The PDK used here is ASAP7 with modified .lib files: the timing, capacitance and power values were changed, while the .lef, .gds and wire RC files are unchanged. All results below are for the modified .lib, and differ from what the original PDK gives.

[src/rtl/axi_dbg_periph.sv]
// AXI4-lite style debug slave: buffered UART console, cycle timer, pass/fail control and scratch.
// Define DBG_WATCHDOG_EN to build in a watchdog that forces fail after WDOG_CYCLES.
module axi_dbg_periph #(
  parameter int          IDW         = 4,
  parameter int          DW          = 64,
  parameter logic [31:0] BASE_ADDR   = 32'h2000_0000,
  parameter int          UART_DEPTH  = 8,
  parameter int          UART_DIV    = 1,
  parameter int          WDOG_CYCLES = 1000000
) (
  input  logic            CLK,
  input  logic            RST,
  input  logic [IDW-1:0]  AWID,
  input  logic [31:0]     AWADDR,
  input  logic            AWVALID,
  output logic            AWREADY,
  input  logic [DW-1:0]   WDATA,
  input  logic [DW/8-1:0] WSTRB,
  input  logic            WVALID,
  output logic            WREADY,
  output logic [IDW-1:0]  BID,
  output logic [1:0]      BRESP,
  output logic            BVALID,
  input  logic            BREADY,
  input  logic [IDW-1:0]  ARID,
  input  logic [31:0]     ARADDR,
  input  logic            ARVALID,
  output logic            ARREADY,
  output logic [IDW-1:0]  RID,
  output logic [DW-1:0]   RDATA,
  output logic [1:0]      RRESP,
  output logic            RVALID,
  input  logic            RREADY,
  output logic            success,
  output logic            fail,
  output logic [7:0]      exit_code
);
  localparam int SW   = DW / 8;
  localparam int PW   = (UART_DEPTH > 1) ? $clog2(UART_DEPTH) : 1;
  localparam int LW   = PW + 1;
  localparam int DIVW = (UART_DIV > 1) ? $clog2(UART_DIV) : 1;
  localparam logic [1:0] RESP_OKAY   = 2'b00;
  localparam logic [1:0] RESP_DECERR = 2'b11;

  // Offset in 8-byte words; upper bits must be zero to land inside the 64-byte window.
  function automatic logic is_mapped(input logic [28:0] q);
    return (q[28:3] == '0) && ((q[2:0] <= 3'd4) || (DW == 32 && q[2:0] == 3'd5));
  endfunction

  logic           aw_held, w_held;
  logic [IDW-1:0] aw_id;
  logic [31:0]    aw_addr;
  logic [DW-1:0]  w_data;
  logic [SW-1:0]  w_strb;
  logic [31:0]    wr_off, rd_off;
  logic           wr_map, rd_map, push_req, uart_blk, commit, push;
  logic           ctrl_wr, set_success, tmr_wr, scr_wr, ar_acc, wdog_hit;
  logic [7:0]     fifo_mem [UART_DEPTH];
  logic [PW-1:0]  wr_ptr, rd_ptr;
  logic [LW-1:0]  fifo_lvl;
  logic [DIVW-1:0] div_q;
  logic           fifo_full, fifo_pop;
  logic           tmr_run;
  logic [63:0]    tmr_cnt;
  logic [DW-1:0]  scratch;
  logic [63:0]    rd_word;
  logic           unused_off_lsbs;

  assign wr_off          = aw_addr - BASE_ADDR;
  assign rd_off          = ARADDR - BASE_ADDR;
  assign unused_off_lsbs = ^{wr_off[2:0], rd_off[2:0]};
  assign wr_map          = is_mapped(wr_off[31:3]);
  assign rd_map          = is_mapped(rd_off[31:3]);

  assign AWREADY = ~aw_held;
  assign WREADY  = ~w_held;
  assign ARREADY = ~RVALID | RREADY;
  assign ar_acc  = ARVALID & ARREADY;

  assign fifo_full = (fifo_lvl == LW'(UART_DEPTH));
  assign fifo_pop  = (fifo_lvl != '0) && (div_q == DIVW'(UART_DIV - 1));

  // A full FIFO stalls a console commit unless a drain frees the slot this same cycle.
  assign push_req = wr_map && (wr_off[5:3] == 3'd0) && w_strb[0];
  assign uart_blk = push_req && fifo_full && !fifo_pop;
  assign commit   = aw_held && w_held && (!BVALID || BREADY) && !uart_blk;
  assign push     = commit && push_req;

  assign tmr_wr      = commit && wr_map && (wr_off[5:3] == 3'd1);
  assign scr_wr      = commit && wr_map && (wr_off[5:3] == 3'd3);
  assign ctrl_wr     = commit && wr_map && (wr_off[5:3] == 3'd2) && !success && !fail &&
                       (w_data != '0) && !wdog_hit;
  assign set_success = ctrl_wr && (w_data == DW'(1));

`ifdef DBG_WATCHDOG_EN
  logic [31:0] wdog_cnt;
  assign wdog_hit = (wdog_cnt == 32'(WDOG_CYCLES)) && !success && !fail;
  always_ff @(posedge CLK or posedge RST) begin
    if (RST)                                 wdog_cnt <= '0;
    else if (wdog_cnt != 32'(WDOG_CYCLES))   wdog_cnt <= wdog_cnt + 32'd1;
  end
`else
  logic unused_wdog;
  assign unused_wdog = (WDOG_CYCLES == 0);
  assign wdog_hit    = 1'b0;
`endif

  always_ff @(posedge CLK) begin
    if (AWVALID && AWREADY) begin
      aw_id   <= AWID;
      aw_addr <= AWADDR;
    end
    if (WVALID && WREADY) begin
      w_data <= WDATA;
      w_strb <= WSTRB;
    end
    if (push) fifo_mem[wr_ptr] <= w_data[7:0];
  end

  always_ff @(posedge CLK or posedge RST) begin
    if (RST) begin
      aw_held <= 1'b0;
      w_held  <= 1'b0;
      BVALID  <= 1'b0;
      BID     <= '0;
      BRESP   <= RESP_OKAY;
    end else begin
      if (AWVALID && AWREADY) aw_held <= 1'b1;
      else if (commit)        aw_held <= 1'b0;
      if (WVALID && WREADY)   w_held  <= 1'b1;
      else if (commit)        w_held  <= 1'b0;
      if (commit) begin
        BVALID <= 1'b1;
        BID    <= aw_id;
        BRESP  <= wr_map ? RESP_OKAY : RESP_DECERR;
      end else if (BREADY) begin
        BVALID <= 1'b0;
      end
    end
  end

  // Console FIFO and drain divider; the divider only runs while bytes are waiting.
  always_ff @(posedge CLK or posedge RST) begin
    if (RST) begin
      wr_ptr   <= '0;
      rd_ptr   <= '0;
      fifo_lvl <= '0;
      div_q    <= '0;
    end else begin
      if (push)     wr_ptr <= wr_ptr + PW'(1);
      if (fifo_pop) rd_ptr <= rd_ptr + PW'(1);
      case ({push, fifo_pop})
        2'b10:   fifo_lvl <= fifo_lvl + LW'(1);
        2'b01:   fifo_lvl <= fifo_lvl - LW'(1);
        default: fifo_lvl <= fifo_lvl;
      endcase
      if (fifo_lvl == '0 || div_q == DIVW'(UART_DIV - 1)) div_q <= '0;
      else                                                div_q <= div_q + DIVW'(1);
    end
  end

  always_ff @(posedge CLK or posedge RST) begin
    if (RST) begin
      tmr_run   <= 1'b0;
      tmr_cnt   <= '0;
      success   <= 1'b0;
      fail      <= 1'b0;
      exit_code <= '0;
      scratch   <= '0;
    end else begin
      if (tmr_wr && w_data == DW'(1))      tmr_run <= 1'b1;
      else if (tmr_wr && w_data == '0)     tmr_run <= 1'b0;
      if (tmr_wr && w_data == DW'(2))      tmr_cnt <= '0;
      else if (tmr_run)                    tmr_cnt <= tmr_cnt + 64'd1;
      if (wdog_hit) begin
        fail      <= 1'b1;
        exit_code <= 8'hFF;
      end else if (set_success) begin
        success <= 1'b1;
      end else if (ctrl_wr) begin
        fail      <= 1'b1;
        exit_code <= w_data[7:0];
      end
      for (int b = 0; b < SW; b++)
        if (scr_wr && w_strb[b]) scratch[b*8 +: 8] <= w_data[b*8 +: 8];
    end
  end

  always_comb begin
    rd_word = '0;
    case (rd_off[5:3])
      3'd1:    rd_word = tmr_cnt;
      3'd2:    rd_word = 64'({exit_code, fail, success});
      3'd3:    rd_word[DW-1:0] = scratch;
      3'd4:    rd_word = 64'({fifo_lvl, fifo_full, fail, success, tmr_run});
      3'd5:    rd_word = {32'b0, tmr_cnt[63:32]};
      default: rd_word = '0;
    endcase
  end

  // Read data is captured at AR acceptance and held until RREADY.
  always_ff @(posedge CLK or posedge RST) begin
    if (RST) begin
      RVALID <= 1'b0;
      RID    <= '0;
      RDATA  <= '0;
      RRESP  <= RESP_OKAY;
    end else if (ar_acc) begin
      RVALID <= 1'b1;
      RID    <= ARID;
      RDATA  <= rd_map ? rd_word[DW-1:0] : '0;
      RRESP  <= rd_map ? RESP_OKAY : RESP_DECERR;
    end else if (RREADY) begin
      RVALID <= 1'b0;
    end
  end

`ifndef SYNTHESIS
  always @(posedge CLK) begin
    if (!RST) begin
      if (fifo_pop)    $write("%c", fifo_mem[rd_ptr]);
      if (set_success) $display("axi_dbg_periph: success, cycle count %0d", tmr_cnt);
`ifdef DBG_WATCHDOG_EN
      if (wdog_hit)    $display("watchdog timeout");
`endif
    end
  end
`endif

endmodule

[config.mk]
export PLATFORM = asap7
export DESIGN_NAME = axi_dbg_periph
export DESIGN_NICKNAME = d
export VERILOG_FILES = /design/src/rtl/axi_dbg_periph.sv
export SDC_FILE = /design/constraint.sdc
export NUM_CORES = 1
export LEC_CHECK = 0
export ABC_AREA = 1
export BC_NLDM_LIB_FILES = /design/modified/asap7sc7p5t_AO_RVT_FF_nldm_211120.lib /design/modified/asap7sc7p5t_INVBUF_RVT_FF_nldm_220122.lib /design/modified/asap7sc7p5t_OA_RVT_FF_nldm_211120.lib /design/modified/asap7sc7p5t_SIMPLE_RVT_FF_nldm_211120.lib /design/modified/asap7sc7p5t_SEQ_RVT_FF_nldm_220123.lib
export BUFFER_PORTS_ARGS = -buffer_cell BUFx2_ASAP7_75t_R
export CELL_PAD_IN_SITES_DETAIL_PLACEMENT = 1
export CELL_PAD_IN_SITES_GLOBAL_PLACEMENT = 1
export CORE_MARGIN = 1
export CORE_UTILIZATION = 47
export CORNER = BC
export DETAILED_ROUTE_END_ITERATION = 8
export PLACE_DENSITY_LB_ADDON = 0.1
export SYNTH_ARGS = -nofsm -noshare
export SYNTH_HDL_FRONTEND = slang
export SYNTH_SLANG_ARGS = --single-unit
[constraint.sdc]
# times in ps, capacitances in fF
create_clock -name CLK -period 659 [get_ports CLK]
set_clock_uncertainty 5 [all_clocks]
set_input_delay 98.85 -clock CLK [delete_from_list [all_inputs] [get_ports CLK]]
set_output_delay 98.85 -clock CLK [all_outputs]
set_load 1 [all_outputs]
[asap7_excerpts/config.mk]
# Excerpt of asap7/config.mk
# A value set with ?= is a default, which the design's own settings replace.
export DONT_USE_CELLS          = *x1p*_ASAP7* *xp*_ASAP7*
export DONT_USE_CELLS          += SDF* ICG*
export MIN_ROUTING_LAYER       ?= M2
export MIN_CLK_ROUTING_LAYER   ?= M4
export MAX_ROUTING_LAYER       ?= M7
[asap7_excerpts/tech.lef]
# Excerpt of asap7/lef/asap7_tech_1x_201209.lef
LAYER M2
  TYPE ROUTING ;
  DIRECTION HORIZONTAL ;
  WIDTH 0.018 ;
  PITCH 0.045 0.036 ;
END M2
LAYER M3
  TYPE ROUTING ;
  DIRECTION VERTICAL ;
  PITCH 0.036 ;
  WIDTH 0.018 ;
END M3
LAYER M4
  TYPE ROUTING ;
  DIRECTION HORIZONTAL ;
  PITCH 0.048 ;
  WIDTH 0.024 ;
END M4
LAYER M5
  TYPE ROUTING ;
  DIRECTION VERTICAL ;
  PITCH 0.048 ;
  WIDTH 0.024 ;
END M5
LAYER M6
  TYPE ROUTING ;
  DIRECTION HORIZONTAL ;
  PITCH 0.064 ;
  WIDTH 0.032 ;
END M6
LAYER M7
  TYPE ROUTING ;
  DIRECTION VERTICAL ;
  PITCH 0.064 ;
  WIDTH 0.032 ;
  TYPE ROUTING ;
  DIRECTION VERTICAL ;
END M7
# Excerpt of asap7/lef/asap7sc7p5t_28_R_1x_220121a.lef
SITE asap7sc7p5t
  CLASS CORE ;
  SIZE 0.054 BY 0.270 ;
END asap7sc7p5t
[asap7_excerpts/setRC.tcl]
# Excerpt of asap7/setRC.tcl
# kohm/um and fF/um, for estimates until the routed wires are extracted.
set_layer_rc -layer M2 -resistance 4.62311E-02 -capacitance 1.84542E-01
set_layer_rc -layer M3 -resistance 3.63251E-02 -capacitance 1.53955E-01
set_layer_rc -layer M4 -resistance 2.03083E-02 -capacitance 1.89434E-01
set_layer_rc -layer M5 -resistance 1.93005E-02 -capacitance 1.71593E-01
set_layer_rc -layer M6 -resistance 1.18619E-02 -capacitance 1.76146E-01
set_layer_rc -layer M7 -resistance 1.25311E-02 -capacitance 1.47030E-01
set_wire_rc -signal -resistance 3.23151E-02 -capacitance 1.73323E-01
set_wire_rc -clock -resistance 5.13971E-02 -capacitance 1.44549E-01
[asap7_excerpts/modified/cells.lib]
/* modified .lib (not the original values) */
/* Excerpt of the modified library that the flow read. It holds, for a selection of cell families,
   the type with the most total area after synthesis. It also covers part of the worst setup path
   after synthesis. Delay tables are given for some arcs of that path, cut to the rows and columns
   near its slews and loads. Of an arc's conditions, only those that set its delay on the path are
   kept. Further tables are examples, with their first few index points only. Units and nominal
   conditions, the same in each file, are given once. Everything else is left out. */
/* /design/modified/asap7sc7p5t_AO_RVT_FF_nldm_211120.lib (modified) */
library (asap7sc7p5t_AO_RVT_FF_nldm_211120) {
  delay_model : table_lookup;
  capacitive_load_unit (1,ff);
  leakage_power_unit : "1pW";
  time_unit : "1ps";
  voltage_unit : "1V";
  input_threshold_pct_fall : 50;
  input_threshold_pct_rise : 50;
  nom_voltage : 0.77;
  output_threshold_pct_fall : 50;
  output_threshold_pct_rise : 50;
  slew_lower_threshold_pct_fall : 10;
  slew_lower_threshold_pct_rise : 10;
  slew_upper_threshold_pct_fall : 90;
  slew_upper_threshold_pct_rise : 90;
  lu_table_template (delay_template_7x7_x1) {
    variable_1 : input_net_transition;
    variable_2 : total_output_net_capacitance;
  }
  cell (AO21x1_ASAP7_75t_R) {
    area : 0.08748;
    leakage_power () {
      value : 90.2166;
    }
    pin (Y) {
      direction : output;
      function : "(A1 * A2) + (B)";
      max_capacitance : 46.08;
      timing () {
        related_pin : "A1";
        timing_sense : positive_unate;
        timing_type : combinational;
        cell_rise (delay_template_7x7_x1) {
          index_1 ("5, 10");
          index_2 ("0.72, 1.44");
          values ( \
            "19.3196, 22.8837", \
            "20.6953, 24.2651" \
          );
        }
      }
    }
    pin (A1) {
      direction : input;
      capacitance : 0.576607;
      rise_capacitance : 0.576607;
      fall_capacitance : 0.568785;
    }
    pin (A2) {
      direction : input;
      capacitance : 0.589781;
      rise_capacitance : 0.589781;
      fall_capacitance : 0.589621;
    }
    pin (B) {
      direction : input;
      capacitance : 0.590051;
      rise_capacitance : 0.582941;
      fall_capacitance : 0.590051;
    }
  }
}
/* /design/modified/asap7sc7p5t_INVBUF_RVT_FF_nldm_220122.lib (modified) */
library (asap7sc7p5t_INVBUF_RVT_FF_nldm_211120) {
  lu_table_template (delay_template_7x7_x1) {
    variable_1 : input_net_transition;
    variable_2 : total_output_net_capacitance;
  }
  cell (BUFx2_ASAP7_75t_R) {
    area : 0.0729;
    leakage_power () {
      value : 86.1088;
    }
    pin (Y) {
      direction : output;
      function : "A";
      max_capacitance : 92.16;
      timing () {
        related_pin : "A";
        timing_sense : positive_unate;
        timing_type : combinational;
        cell_rise (delay_template_7x7_x1) {
          index_1 ("5, 10, 20");
          index_2 ("1.44, 2.88");
          values ( \
            "11.0364, 13.0254", \
            "12.3625, 14.3464", \
            "14.7126, 16.6842" \
          );
        }
      }
    }
    pin (A) {
      direction : input;
      capacitance : 0.721303;
      rise_capacitance : 0.721303;
      fall_capacitance : 0.720883;
    }
  }
  cell (INVx1_ASAP7_75t_R) {
    area : 0.04374;
    leakage_power () {
      value : 49.2505;
    }
    pin (Y) {
      direction : output;
      function : "!A";
      max_capacitance : 46.08;
      timing () {
        related_pin : "A";
        timing_sense : negative_unate;
        timing_type : combinational;
        cell_rise (delay_template_7x7_x1) {
          index_1 ("40, 80");
          index_2 ("1.44, 2.88");
          values ( \
            "17.5403, 24.4424", \
            "23.7008, 32.9015" \
          );
        }
      }
    }
    pin (A) {
      direction : input;
      capacitance : 0.642693;
      rise_capacitance : 0.642657;
      fall_capacitance : 0.642693;
    }
  }
}
/* /design/modified/asap7sc7p5t_OA_RVT_FF_nldm_211120.lib (modified) */
library (asap7sc7p5t_OA_RVT_FF_nldm_211120) {
  lu_table_template (delay_template_7x7_x1) {
    variable_1 : input_net_transition;
    variable_2 : total_output_net_capacitance;
  }
  cell (OA21x2_ASAP7_75t_R) {
    area : 0.10206;
    leakage_power () {
      value : 183.509;
    }
    pin (Y) {
      direction : output;
      function : "(A1 * B) + (A2 * B)";
      max_capacitance : 92.16;
      timing () {
        related_pin : "A1";
        timing_sense : positive_unate;
        timing_type : combinational;
        cell_rise (delay_template_7x7_x1) {
          index_1 ("5, 10");
          index_2 ("1.44, 2.88");
          values ( \
            "25.5638, 29.6999", \
            "27.9525, 32.0896" \
          );
        }
      }
    }
    pin (A1) {
      direction : input;
      capacitance : 0.636908;
      rise_capacitance : 0.628424;
      fall_capacitance : 0.636908;
    }
    pin (A2) {
      direction : input;
      capacitance : 0.667945;
      rise_capacitance : 0.667945;
      fall_capacitance : 0.667874;
    }
    pin (B) {
      direction : input;
      capacitance : 0.655411;
      rise_capacitance : 0.655411;
      fall_capacitance : 0.64813;
    }
  }
}
/* /design/modified/asap7sc7p5t_SIMPLE_RVT_FF_nldm_211120.lib (modified) */
library (asap7sc7p5t_SIMPLE_RVT_FF_nldm_250407) {
  lu_table_template (delay_template_7x7) {
    variable_1 : input_net_transition;
    variable_2 : total_output_net_capacitance;
  }
  power_lut_template (power_template_7x7) {
    variable_1 : input_transition_time;
    variable_2 : total_output_net_capacitance;
  }
  cell (AND3x1_ASAP7_75t_R) {
    area : 0.08748;
    cell_leakage_power : 99.3027;
    leakage_power () {
      value : 99.3027;
    }
    pin (Y) {
      direction : output;
      function : "(A * B * C)";
      max_capacitance : 46.08;
      timing () {
        related_pin : "A";
        timing_sense : positive_unate;
        timing_type : combinational;
        cell_rise (delay_template_7x7) {
          index_1 ("5, 10");
          index_2 ("0.72, 1.44");
          values ( \
            "23.4102, 27.215", \
            "25.2765, 29.0601" \
          );
        }
      }
    }
    pin (A) {
      direction : input;
      capacitance : 0.620656;
      rise_capacitance : 0.619801;
      fall_capacitance : 0.620656;
    }
    pin (B) {
      direction : input;
      capacitance : 0.581825;
      rise_capacitance : 0.581825;
      fall_capacitance : 0.571212;
    }
    pin (C) {
      direction : input;
      capacitance : 0.613146;
      rise_capacitance : 0.613146;
      fall_capacitance : 0.601804;
    }
  }
  cell (FAx1_ASAP7_75t_R) {
    area : 0.20412;
    cell_leakage_power : 247.231;
    leakage_power () {
      value : 247.231;
    }
    pin (CON) {
      direction : output;
      function : "(!A * !B) + (!A * !CI) + (!B * !CI)";
      max_capacitance : 46.08;
      timing () {
        related_pin : "CI";
        timing_sense : negative_unate;
        timing_type : combinational;
        when : "(A * !B)";
        cell_fall (delay_template_7x7) {
          index_1 ("10, 20, 40");
          index_2 ("1.44, 2.88");
          values ( \
            "22.1686, 30.7164", \
            "26.4634, 35.0346", \
            "33.4953, 43.5698" \
          );
        }
      }
    }
    pin (SN) {
      direction : output;
      function : "(A * B * !CI) + (A * !B * CI) + (!A * B * CI) + (!A * !B * !CI)";
      max_capacitance : 46.08;
    }
    pin (A) {
      direction : input;
      capacitance : 2.5541;
      rise_capacitance : 2.5541;
      fall_capacitance : 2.55175;
    }
    pin (B) {
      direction : input;
      capacitance : 2.80247;
      rise_capacitance : 2.79839;
      fall_capacitance : 2.80247;
    }
    pin (CI) {
      direction : input;
      capacitance : 2.06411;
      rise_capacitance : 2.0613;
      fall_capacitance : 2.06411;
    }
  }
  cell (NAND2x1_ASAP7_75t_R) {
    area : 0.08748;
    cell_leakage_power : 72.2926;
    leakage_power () {
      value : 72.2926;
    }
    pin (Y) {
      direction : output;
      function : "(!A) + (!B)";
      max_capacitance : 46.08;
      internal_power () {
        related_pin : "B";
        rise_power (power_template_7x7) {
          index_1 ("5, 10, 20");
          index_2 ("0.72, 1.44");
          values ( \
            "0.178704, 0.195382", \
            "0.162989, 0.177458", \
            "0.157433, 0.166089" \
          );
        }
      }
    }
    pin (A) {
      direction : input;
      capacitance : 1.08977;
      rise_capacitance : 1.08977;
      fall_capacitance : 1.05576;
    }
    pin (B) {
      direction : input;
      capacitance : 1.09136;
      rise_capacitance : 1.08973;
      fall_capacitance : 1.09136;
    }
  }
  cell (NAND2x2_ASAP7_75t_R) {
    area : 0.1458;
    pin (Y) {
      direction : output;
      function : "(!A) + (!B)";
      max_capacitance : 92.16;
      timing () {
        related_pin : "A";
        timing_sense : negative_unate;
        timing_type : combinational;
        cell_rise (delay_template_7x7) {
          index_1 ("10, 20, 40");
          index_2 ("2.88, 5.76");
          values ( \
            "13.768, 18.5371", \
            "17.7324, 22.7079", \
            "23.5977, 30.0858" \
          );
        }
      }
      timing () {
        related_pin : "B";
        timing_sense : negative_unate;
        timing_type : combinational;
        cell_rise (delay_template_7x7) {
          index_1 ("10, 20, 40");
          index_2 ("2.88, 5.76, 11.52, 23.04");
          values ( \
            "12.1507, 17.0023, 26.4237, 44.9902", \
            "15.6874, 21.0758, 30.5283, 49.1438", \
            "20.6946, 27.7674, 38.8464, 57.5522" \
          );
        }
      }
    }
    pin (A) {
      direction : input;
      capacitance : 2.12008;
      rise_capacitance : 2.12008;
      fall_capacitance : 2.05655;
    }
    pin (B) {
      direction : input;
      capacitance : 2.24398;
      rise_capacitance : 2.24013;
      fall_capacitance : 2.24398;
    }
  }
  cell (NOR2x1_ASAP7_75t_R) {
    area : 0.08748;
    cell_leakage_power : 82.1125;
    leakage_power () {
      value : 82.1125;
    }
    pin (Y) {
      direction : output;
      function : "(!A * !B)";
      max_capacitance : 46.08;
      timing () {
        related_pin : "A";
        timing_sense : negative_unate;
        timing_type : combinational;
        cell_rise (delay_template_7x7) {
          index_1 ("20, 40");
          index_2 ("0.72, 1.44, 2.88");
          values ( \
            "8.62048, 10.7132, 14.4283", \
            "10.5204, 13.0954, 17.5401" \
          );
        }
      }
      timing () {
        related_pin : "B";
        timing_sense : negative_unate;
        timing_type : combinational;
        cell_fall (delay_template_7x7) {
          index_1 ("10, 20, 40");
          index_2 ("1.44, 2.88, 5.76");
          values ( \
            "8.07436, 11.1955, 17.2481", \
            "10.1696, 13.8932, 20.0351", \
            "12.92, 17.8066, 25.4131" \
          );
        }
      }
      internal_power () {
        related_pin : "B";
        rise_power (power_template_7x7) {
          index_1 ("5, 10");
          index_2 ("0.72, 1.44");
          values ( \
            "0.670194, 0.685682", \
            "0.652973, 0.665818" \
          );
        }
      }
    }
    pin (A) {
      direction : input;
      capacitance : 1.42717;
      rise_capacitance : 1.3791;
      fall_capacitance : 1.42717;
    }
    pin (B) {
      direction : input;
      capacitance : 1.44649;
      rise_capacitance : 1.44649;
      fall_capacitance : 1.44392;
    }
  }
  cell (OR4x1_ASAP7_75t_R) {
    area : 0.10206;
    cell_leakage_power : 75.802;
    leakage_power () {
      value : 75.802;
    }
    pin (Y) {
      direction : output;
      function : "(A) + (B) + (C) + (D)";
      max_capacitance : 46.08;
      timing () {
        related_pin : "A";
        timing_sense : positive_unate;
        timing_type : combinational;
        cell_rise (delay_template_7x7) {
          index_1 ("5, 10, 20");
          index_2 ("0.72, 1.44, 2.88");
          values ( \
            "15.5064, 18.7081, 24.7125", \
            "17.722, 20.9275, 26.9495", \
            "20.7761, 24.0456, 30.1189" \
          );
        }
      }
    }
    pin (A) {
      direction : input;
      capacitance : 0.670069;
      rise_capacitance : 0.670069;
      fall_capacitance : 0.668488;
    }
    pin (B) {
      direction : input;
      capacitance : 0.625918;
      rise_capacitance : 0.614187;
      fall_capacitance : 0.625918;
    }
    pin (C) {
      direction : input;
      capacitance : 0.624581;
      rise_capacitance : 0.611659;
      fall_capacitance : 0.624581;
    }
    pin (D) {
      direction : input;
      capacitance : 0.643052;
      rise_capacitance : 0.629003;
      fall_capacitance : 0.643052;
    }
  }
  cell (TIEHIx1_ASAP7_75t_R) {
    area : 0.04374;
    cell_leakage_power : 1.1243;
    leakage_power () {
      value : 1.1243;
    }
    pin (H) {
      direction : output;
      function : "1";
    }
  }
  cell (XOR2x2_ASAP7_75t_R) {
    area : 0.16038;
    cell_leakage_power : 260.238;
    leakage_power () {
      value : 260.238;
    }
    pin (Y) {
      direction : output;
      function : "(A * !B) + (!A * B)";
      max_capacitance : 92.16;
      timing () {
        related_pin : "A";
        timing_sense : non_unate;
        timing_type : combinational;
        cell_rise (delay_template_7x7) {
          index_1 ("5, 10");
          index_2 ("1.44, 2.88");
          values ( \
            "34.7369, 38.6246", \
            "36.9435, 40.8373" \
          );
        }
      }
    }
    pin (A) {
      direction : input;
      capacitance : 1.06553;
      rise_capacitance : 0.983029;
      fall_capacitance : 1.06553;
    }
    pin (B) {
      direction : input;
      capacitance : 1.15746;
      rise_capacitance : 1.15746;
      fall_capacitance : 1.15046;
    }
  }
}
/* /design/modified/asap7sc7p5t_SEQ_RVT_FF_nldm_220123.lib (modified) */
library (asap7sc7p5t_SEQ_RVT_FF_nldm_220123) {
  lu_table_template (delay_template_7x7) {
    variable_1 : input_net_transition;
    variable_2 : total_output_net_capacitance;
  }
  power_lut_template (passive_power_template_7x1) {
    variable_1 : input_transition_time;
  }
  cell (DFFASRHQNx1_ASAP7_75t_R) {
    area : 0.37908;
    leakage_power () {
      value : 266.939;
    }
    pin (QN) {
      direction : output;
      function : "IQN";
      max_capacitance : 46.08;
      timing () {
        related_pin : "CLK";
        timing_sense : non_unate;
        timing_type : rising_edge;
        cell_rise (delay_template_7x7) {
          index_1 ("5, 10");
          index_2 ("0.72, 1.44, 2.88");
          values ( \
            "35.4661, 38.8568, 44.4532", \
            "36.9206, 40.321, 45.9201" \
          );
        }
      }
    }
    pin (CLK) {
      direction : input;
      capacitance : 0.447805;
      rise_capacitance : 0.447805;
      fall_capacitance : 0.447633;
      internal_power () {
        when : "(!D * !RESETN * !SETN * !QN)";
        rise_power (passive_power_template_7x1) {
          index_1 ("5, 10");
          values ( \
            "0.371295, 0.365923" \
          );
        }
      }
    }
    pin (D) {
      direction : input;
      capacitance : 0.554852;
      rise_capacitance : 0.554852;
      fall_capacitance : 0.552255;
    }
    pin (RESETN) {
      direction : input;
      capacitance : 0.714589;
      rise_capacitance : 0.714589;
      fall_capacitance : 0.71227;
    }
    pin (SETN) {
      direction : input;
      capacitance : 1.03637;
      rise_capacitance : 1.03428;
      fall_capacitance : 1.03637;
    }
    ff (IQN,IQNN) {
      clear : "!SETN";
      clocked_on : "CLK";
      next_state : "!D";
      preset : "!RESETN";
    }
  }
}
# results with the modified .lib
-- Cells and area after synthesis, for the excerpt's cell types
- cells by type (cell type ; number ; area of all instances (µm²)):
    DFFASRHQNx1 ; 221 ; 83.777
    NAND2x1 ; 563 ; 49.251
    NOR2x1 ; 364 ; 31.843
    INVx1 ; 336 ; 14.697
    AO21x1 ; 138 ; 12.072
    BUFx2 ; 64 ; 4.666
    AND3x1 ; 49 ; 4.287
    NAND2x2 ; 24 ; 3.499
    XOR2x2 ; 10 ; 1.604
    OR4x1 ; 13 ; 1.327
    OA21x2 ; 7 ; 0.714
    FAx1 ; 1 ; 0.204
    TIEHIx1 ; 1 ; 0.044
    types not in the excerpt (28) ; 348 ; 63.058
    all cells ; 2139 ; 271.042

-- Cell delays on the worst setup path before layout
Ideal clock, no wire load.
- kind: input port to flip-flop
- arrival at the input port: 98.8 ps
- arc by arc (cell type ; pins ; edges ; slew at the input (ps) ; load (fF) ; arc delay (ps)):
    NOR2x1 ; B->Y ; fall->rise ; 0.0 ; 2.62 ; 8.5
    INVx2 ; A->Y ; rise->fall ; 17.9 ; 2.24 ; 9.4
    NAND2x2 ; B->Y ; fall->rise ; 11.1 ; 7.09 ; 19.6
    NOR2x1 ; B->Y ; rise->fall ; 34.8 ; 2.06 ; 14.2
    NAND2x2 ; A->Y ; fall->rise ; 16.4 ; 3.72 ; 17.8
    NOR3x1 ; A->Y ; rise->fall ; 21.8 ; 3.40 ; 16.3
    NAND2x2 ; B->Y ; fall->rise ; 25.0 ; 3.33 ; 17.8
    NOR2x1 ; B->Y ; rise->fall ; 25.0 ; 4.41 ; 18.3
    NOR2x1 ; B->Y ; fall->rise ; 23.8 ; 3.44 ; 16.7
    FAx1 ; CI->CON ; rise->fall ; 23.4 ; 2.07 ; 31.5
    INVx1 ; A->Y ; fall->rise ; 47.3 ; 1.76 ; 20.3
    NOR3x1 ; B->Y ; rise->fall ; 24.8 ; 3.21 ; 18.1
    NOR2x1 ; A->Y ; fall->rise ; 23.9 ; 1.45 ; 11.2
    NOR2x1 ; B->Y ; rise->fall ; 15.1 ; 1.44 ; 9.1
    NOR2x1 ; B->Y ; fall->rise ; 15.2 ; 0.55 ; 6.9
- arrival: 334.5 ps
- data required time: 639.8 ps
- setup slack: 305.3 ps

# results with the modified .lib
==> out/qor.yml <==
critical_path:
  crit_chain: "NOR2x1 -> NAND2x2 -> NOR2x1 -> NAND2x2 -> INVx3 -> NAND2x2 -> NOR3x1 -> NAND2x2 -> INVx6 -> AO21x1 -> NOR2x1"
  r2r_cells: 11
  start_kind: "flop"
  crit_path_top_delay_cell: "INVx6"
  worst-setup-path-type: "reg2reg"
  crit_required_ps: 698
  crit_path_end_kind: "flop"
  crit_path_max_fanout: 36
  cp.arrival_ps: 469
  cpMostUsedCell: "NAND2x2"
  critPathMaxStageDelay_ps: 62
pwr:
  p_per_area_nw_per_um2: 7220
  peakVddDrop_mv: 2.50
  p_leak_nw: 202
synthesis:
  synth_top_area_frac: 0.309
  synthFlopType: "DFFASRHQNx1"
  synth-async-reset-ratio: 0.678
  yosysWarnings: 1
  ys_top_cells_by_area: "DFFASRHQNx1 31%, NAND2x1 18%, NOR2x1 12%, DFFHQNx1 11%, INVx1 5.4%"
  netlist.top_cell.by_area: "DFFASRHQNx1"
  ys_seq_area_frac: 0.422
  synth_cells: 2139
  synth.avg_cell_area_um2: 0.127
  yosysUniqueCellTypes: 41
  synthesis.area_um2: 271
  ys_seq_elements: 326
die:
  die_area_um2: 677
  dieWidth_um: 26.0
  die_h_um: 26.0
  initial_utilization: 0.476
  core_area_um2: 570
  num_rows: 88
  io_pins: 242
sta:
  hold_violations: 0
  period_minus_slack_ps: 431
  finalSetupViolations: 0
  rsz0062_at_grt: "false"
  slew_viol_final: 0
  layout_worst_path_cycle_share: 0.654
  fin_ws_ps: 228
  max_freq_mhz: 2320
  slew_headroom: 0.250
  setup-tns-final_ps: 0
  worst_pin_slew_ps: 240
finish:
  n_antenna_cell: 0
  drive_gt1_frac: 0.147
  layout.nets: 2705
  area_growth_pct: 12.4
cts:
  cts_resized: 0
  cts_tree: "built"
  clk_latency_ps: 61
  hold_buffers: 0
  path_clk_slew_ps: 14
  numCtsBuffers: 16
  cts_root_buf: "BUFx8"
  clock-sinks: 326
  cts_buffer_depth: 3
  cts_setup_buffers: 0
  cts_max_level: 1
detailed_routing:
  first_iter_violations: 359
  wl_per_cell_um: 2.29
  wl_mm: 6.28
  dr.pass1.iters: 4
  via_count: 18400
  drc_errors: 0
  vias_per_cell: 6.72
  ant_nets: 0
global_routing:
  grt_pass1_vias: 17700
  grt_pass1_wl_mm: 9.59
  grt_overflow: 0
  track_usage: 0.111
  grt_max_degree: 107
place:
  portBuffers: 235
  gp_congestion: 0.593
  hpwl_mm: 4.91
  dp_slack_ps: 193
flow_run:
  max-cap-violations: 0
min_path:
  holdPathStages: 1
  hold_path.class: "reg2reg"
outcome:
  status: "complete, no violations"
## synth_stat cells (all sizes together), types with 7 or more instances
| cell type | n |
|---|---|
| AND2 | 37 |
| AND3 | 49 |
| AND4 | 7 |
| AO21 | 138 |
| AO22 | 10 |
| AO221 | 14 |
| AO32 | 32 |
| BUF | 68 |
| DFFASRHQN | 221 |
| DFFHQN | 105 |
| INV | 346 |
| NAND2 | 587 |
| NAND3 | 21 |
| NOR2 | 372 |
| NOR3 | 67 |
| OA21 | 7 |
| OR4 | 13 |
| XOR2 | 10 |
## path summary, 6_finish.rpt
kind	startpoint	endpoint	slack, ps
hold / removal	fail	fail	39
min in group asynchronous	RST	RDATA[9]	62
setup reg to reg	w_held	tmr_cnt[49]	228
max in group asynchronous	RST	scratch[50]	461
hold reg to reg	fail	fail	39
setup / recovery	w_held	tmr_cnt[49]	228
## layout by cell type (no fill, tap or decap), types with 8 or more instances in the layout
master / n
NAND2x1: 563
BUFx2: 236
TIEHIx1: 221
AND2x4: 9
OR4x1: 13
NOR2x2: 8
XOR2x2: 10
INVx2: 11
AO32x1: 32
BUFx16f: 14
NOR2x1: 364
AO21x1: 138
NAND3x1: 20
NAND2x2: 24
NOR3x1: 66
DFFASRHQNx1: 221
DFFHQNx1: 105
AO221x1: 14
INVx1: 336
AND3x1: 49
AND2x2: 27
AO22x1: 10
## final cells by class
cell class / count / area, µm²
fill: 4153 / 265
multi-input combinational: 1398 / 136
sequential: 326 / 114
timing repair buffer: 244 / 18.1
inverter: 346 / 15.4
tie: 221 / 9.67
clock buffer: 19 / 5.23
tap: 176 / 5.13
clock inverter: 9 / 0.627
## sequential cells by signal (all words and copies together) (netlist names), 8 cells and up
name	flops
scratch	64
RDATA	64
tmr_cnt	64
exit_code	8
w_data	64
w_strb	8
aw_addr	29
## per-layer routing
| metal | up-vias | wire length (µm) | track usage |
|---|---|---|---|
| M7 | - | 0 | 0 |
| M6 | 0 | 0 | 0 |
| M5 | 0 | 133 | 0.0168 |
| M4 | 117 | 534 | 0.0235 |
| M3 | 865 | 3020 | 0.226 |
| M2 | 10300 | 2600 | 0.273 |
| M1 | 7143 | - | - |
## report_power, final
part           switching, W  leakage (nW)  internal [W]  total, W
registers          0.000193          55.7      0.000888   0.00108
logic              0.000452           141      0.000254  0.000705
clock network      0.000255          5.76      0.000159  0.000413
## logic make-up (layout without fill, tap and decap cells)
group / after synthesis / after routing / share of synthesized area
other cells: 1 / 221 / 0.000161
simple gates: 1165 / 1165 / 0.411
xor+xnor: 12 / 12 / 0.00710
compound gates: 220 / 220 / 0.0830
buf+inv: 414 / 618 / 0.0762
flops: 326 / 326 / 0.422
fa+ha+maj: 1 / 1 / 0.000753
## stage by stage
stage               instance area, µm²  hold WS, ps  total power (W)  std cells  utilization
floorplan                          281         35.8          0.00171       2359            -
global placement                   299         37.7          0.00179       2711        0.525
detailed placement                 299         38.2          0.00181       2711        0.525
CTS                                305         38.5          0.00221       2739        0.535
global route                       305         39.4          0.00228       2739        0.535
finish                             305         38.7          0.00220       2739        0.535
## critical path, delay by kind of cell, from the launching register on
family	cells	cell delay (ps)
and+or+nand+nor	8	198
buffers and inverters	2	70
DFF	1	52
AOI/OAI and AO/OA	1	51
No activity file was read; power rests on OpenSTA's default activity.
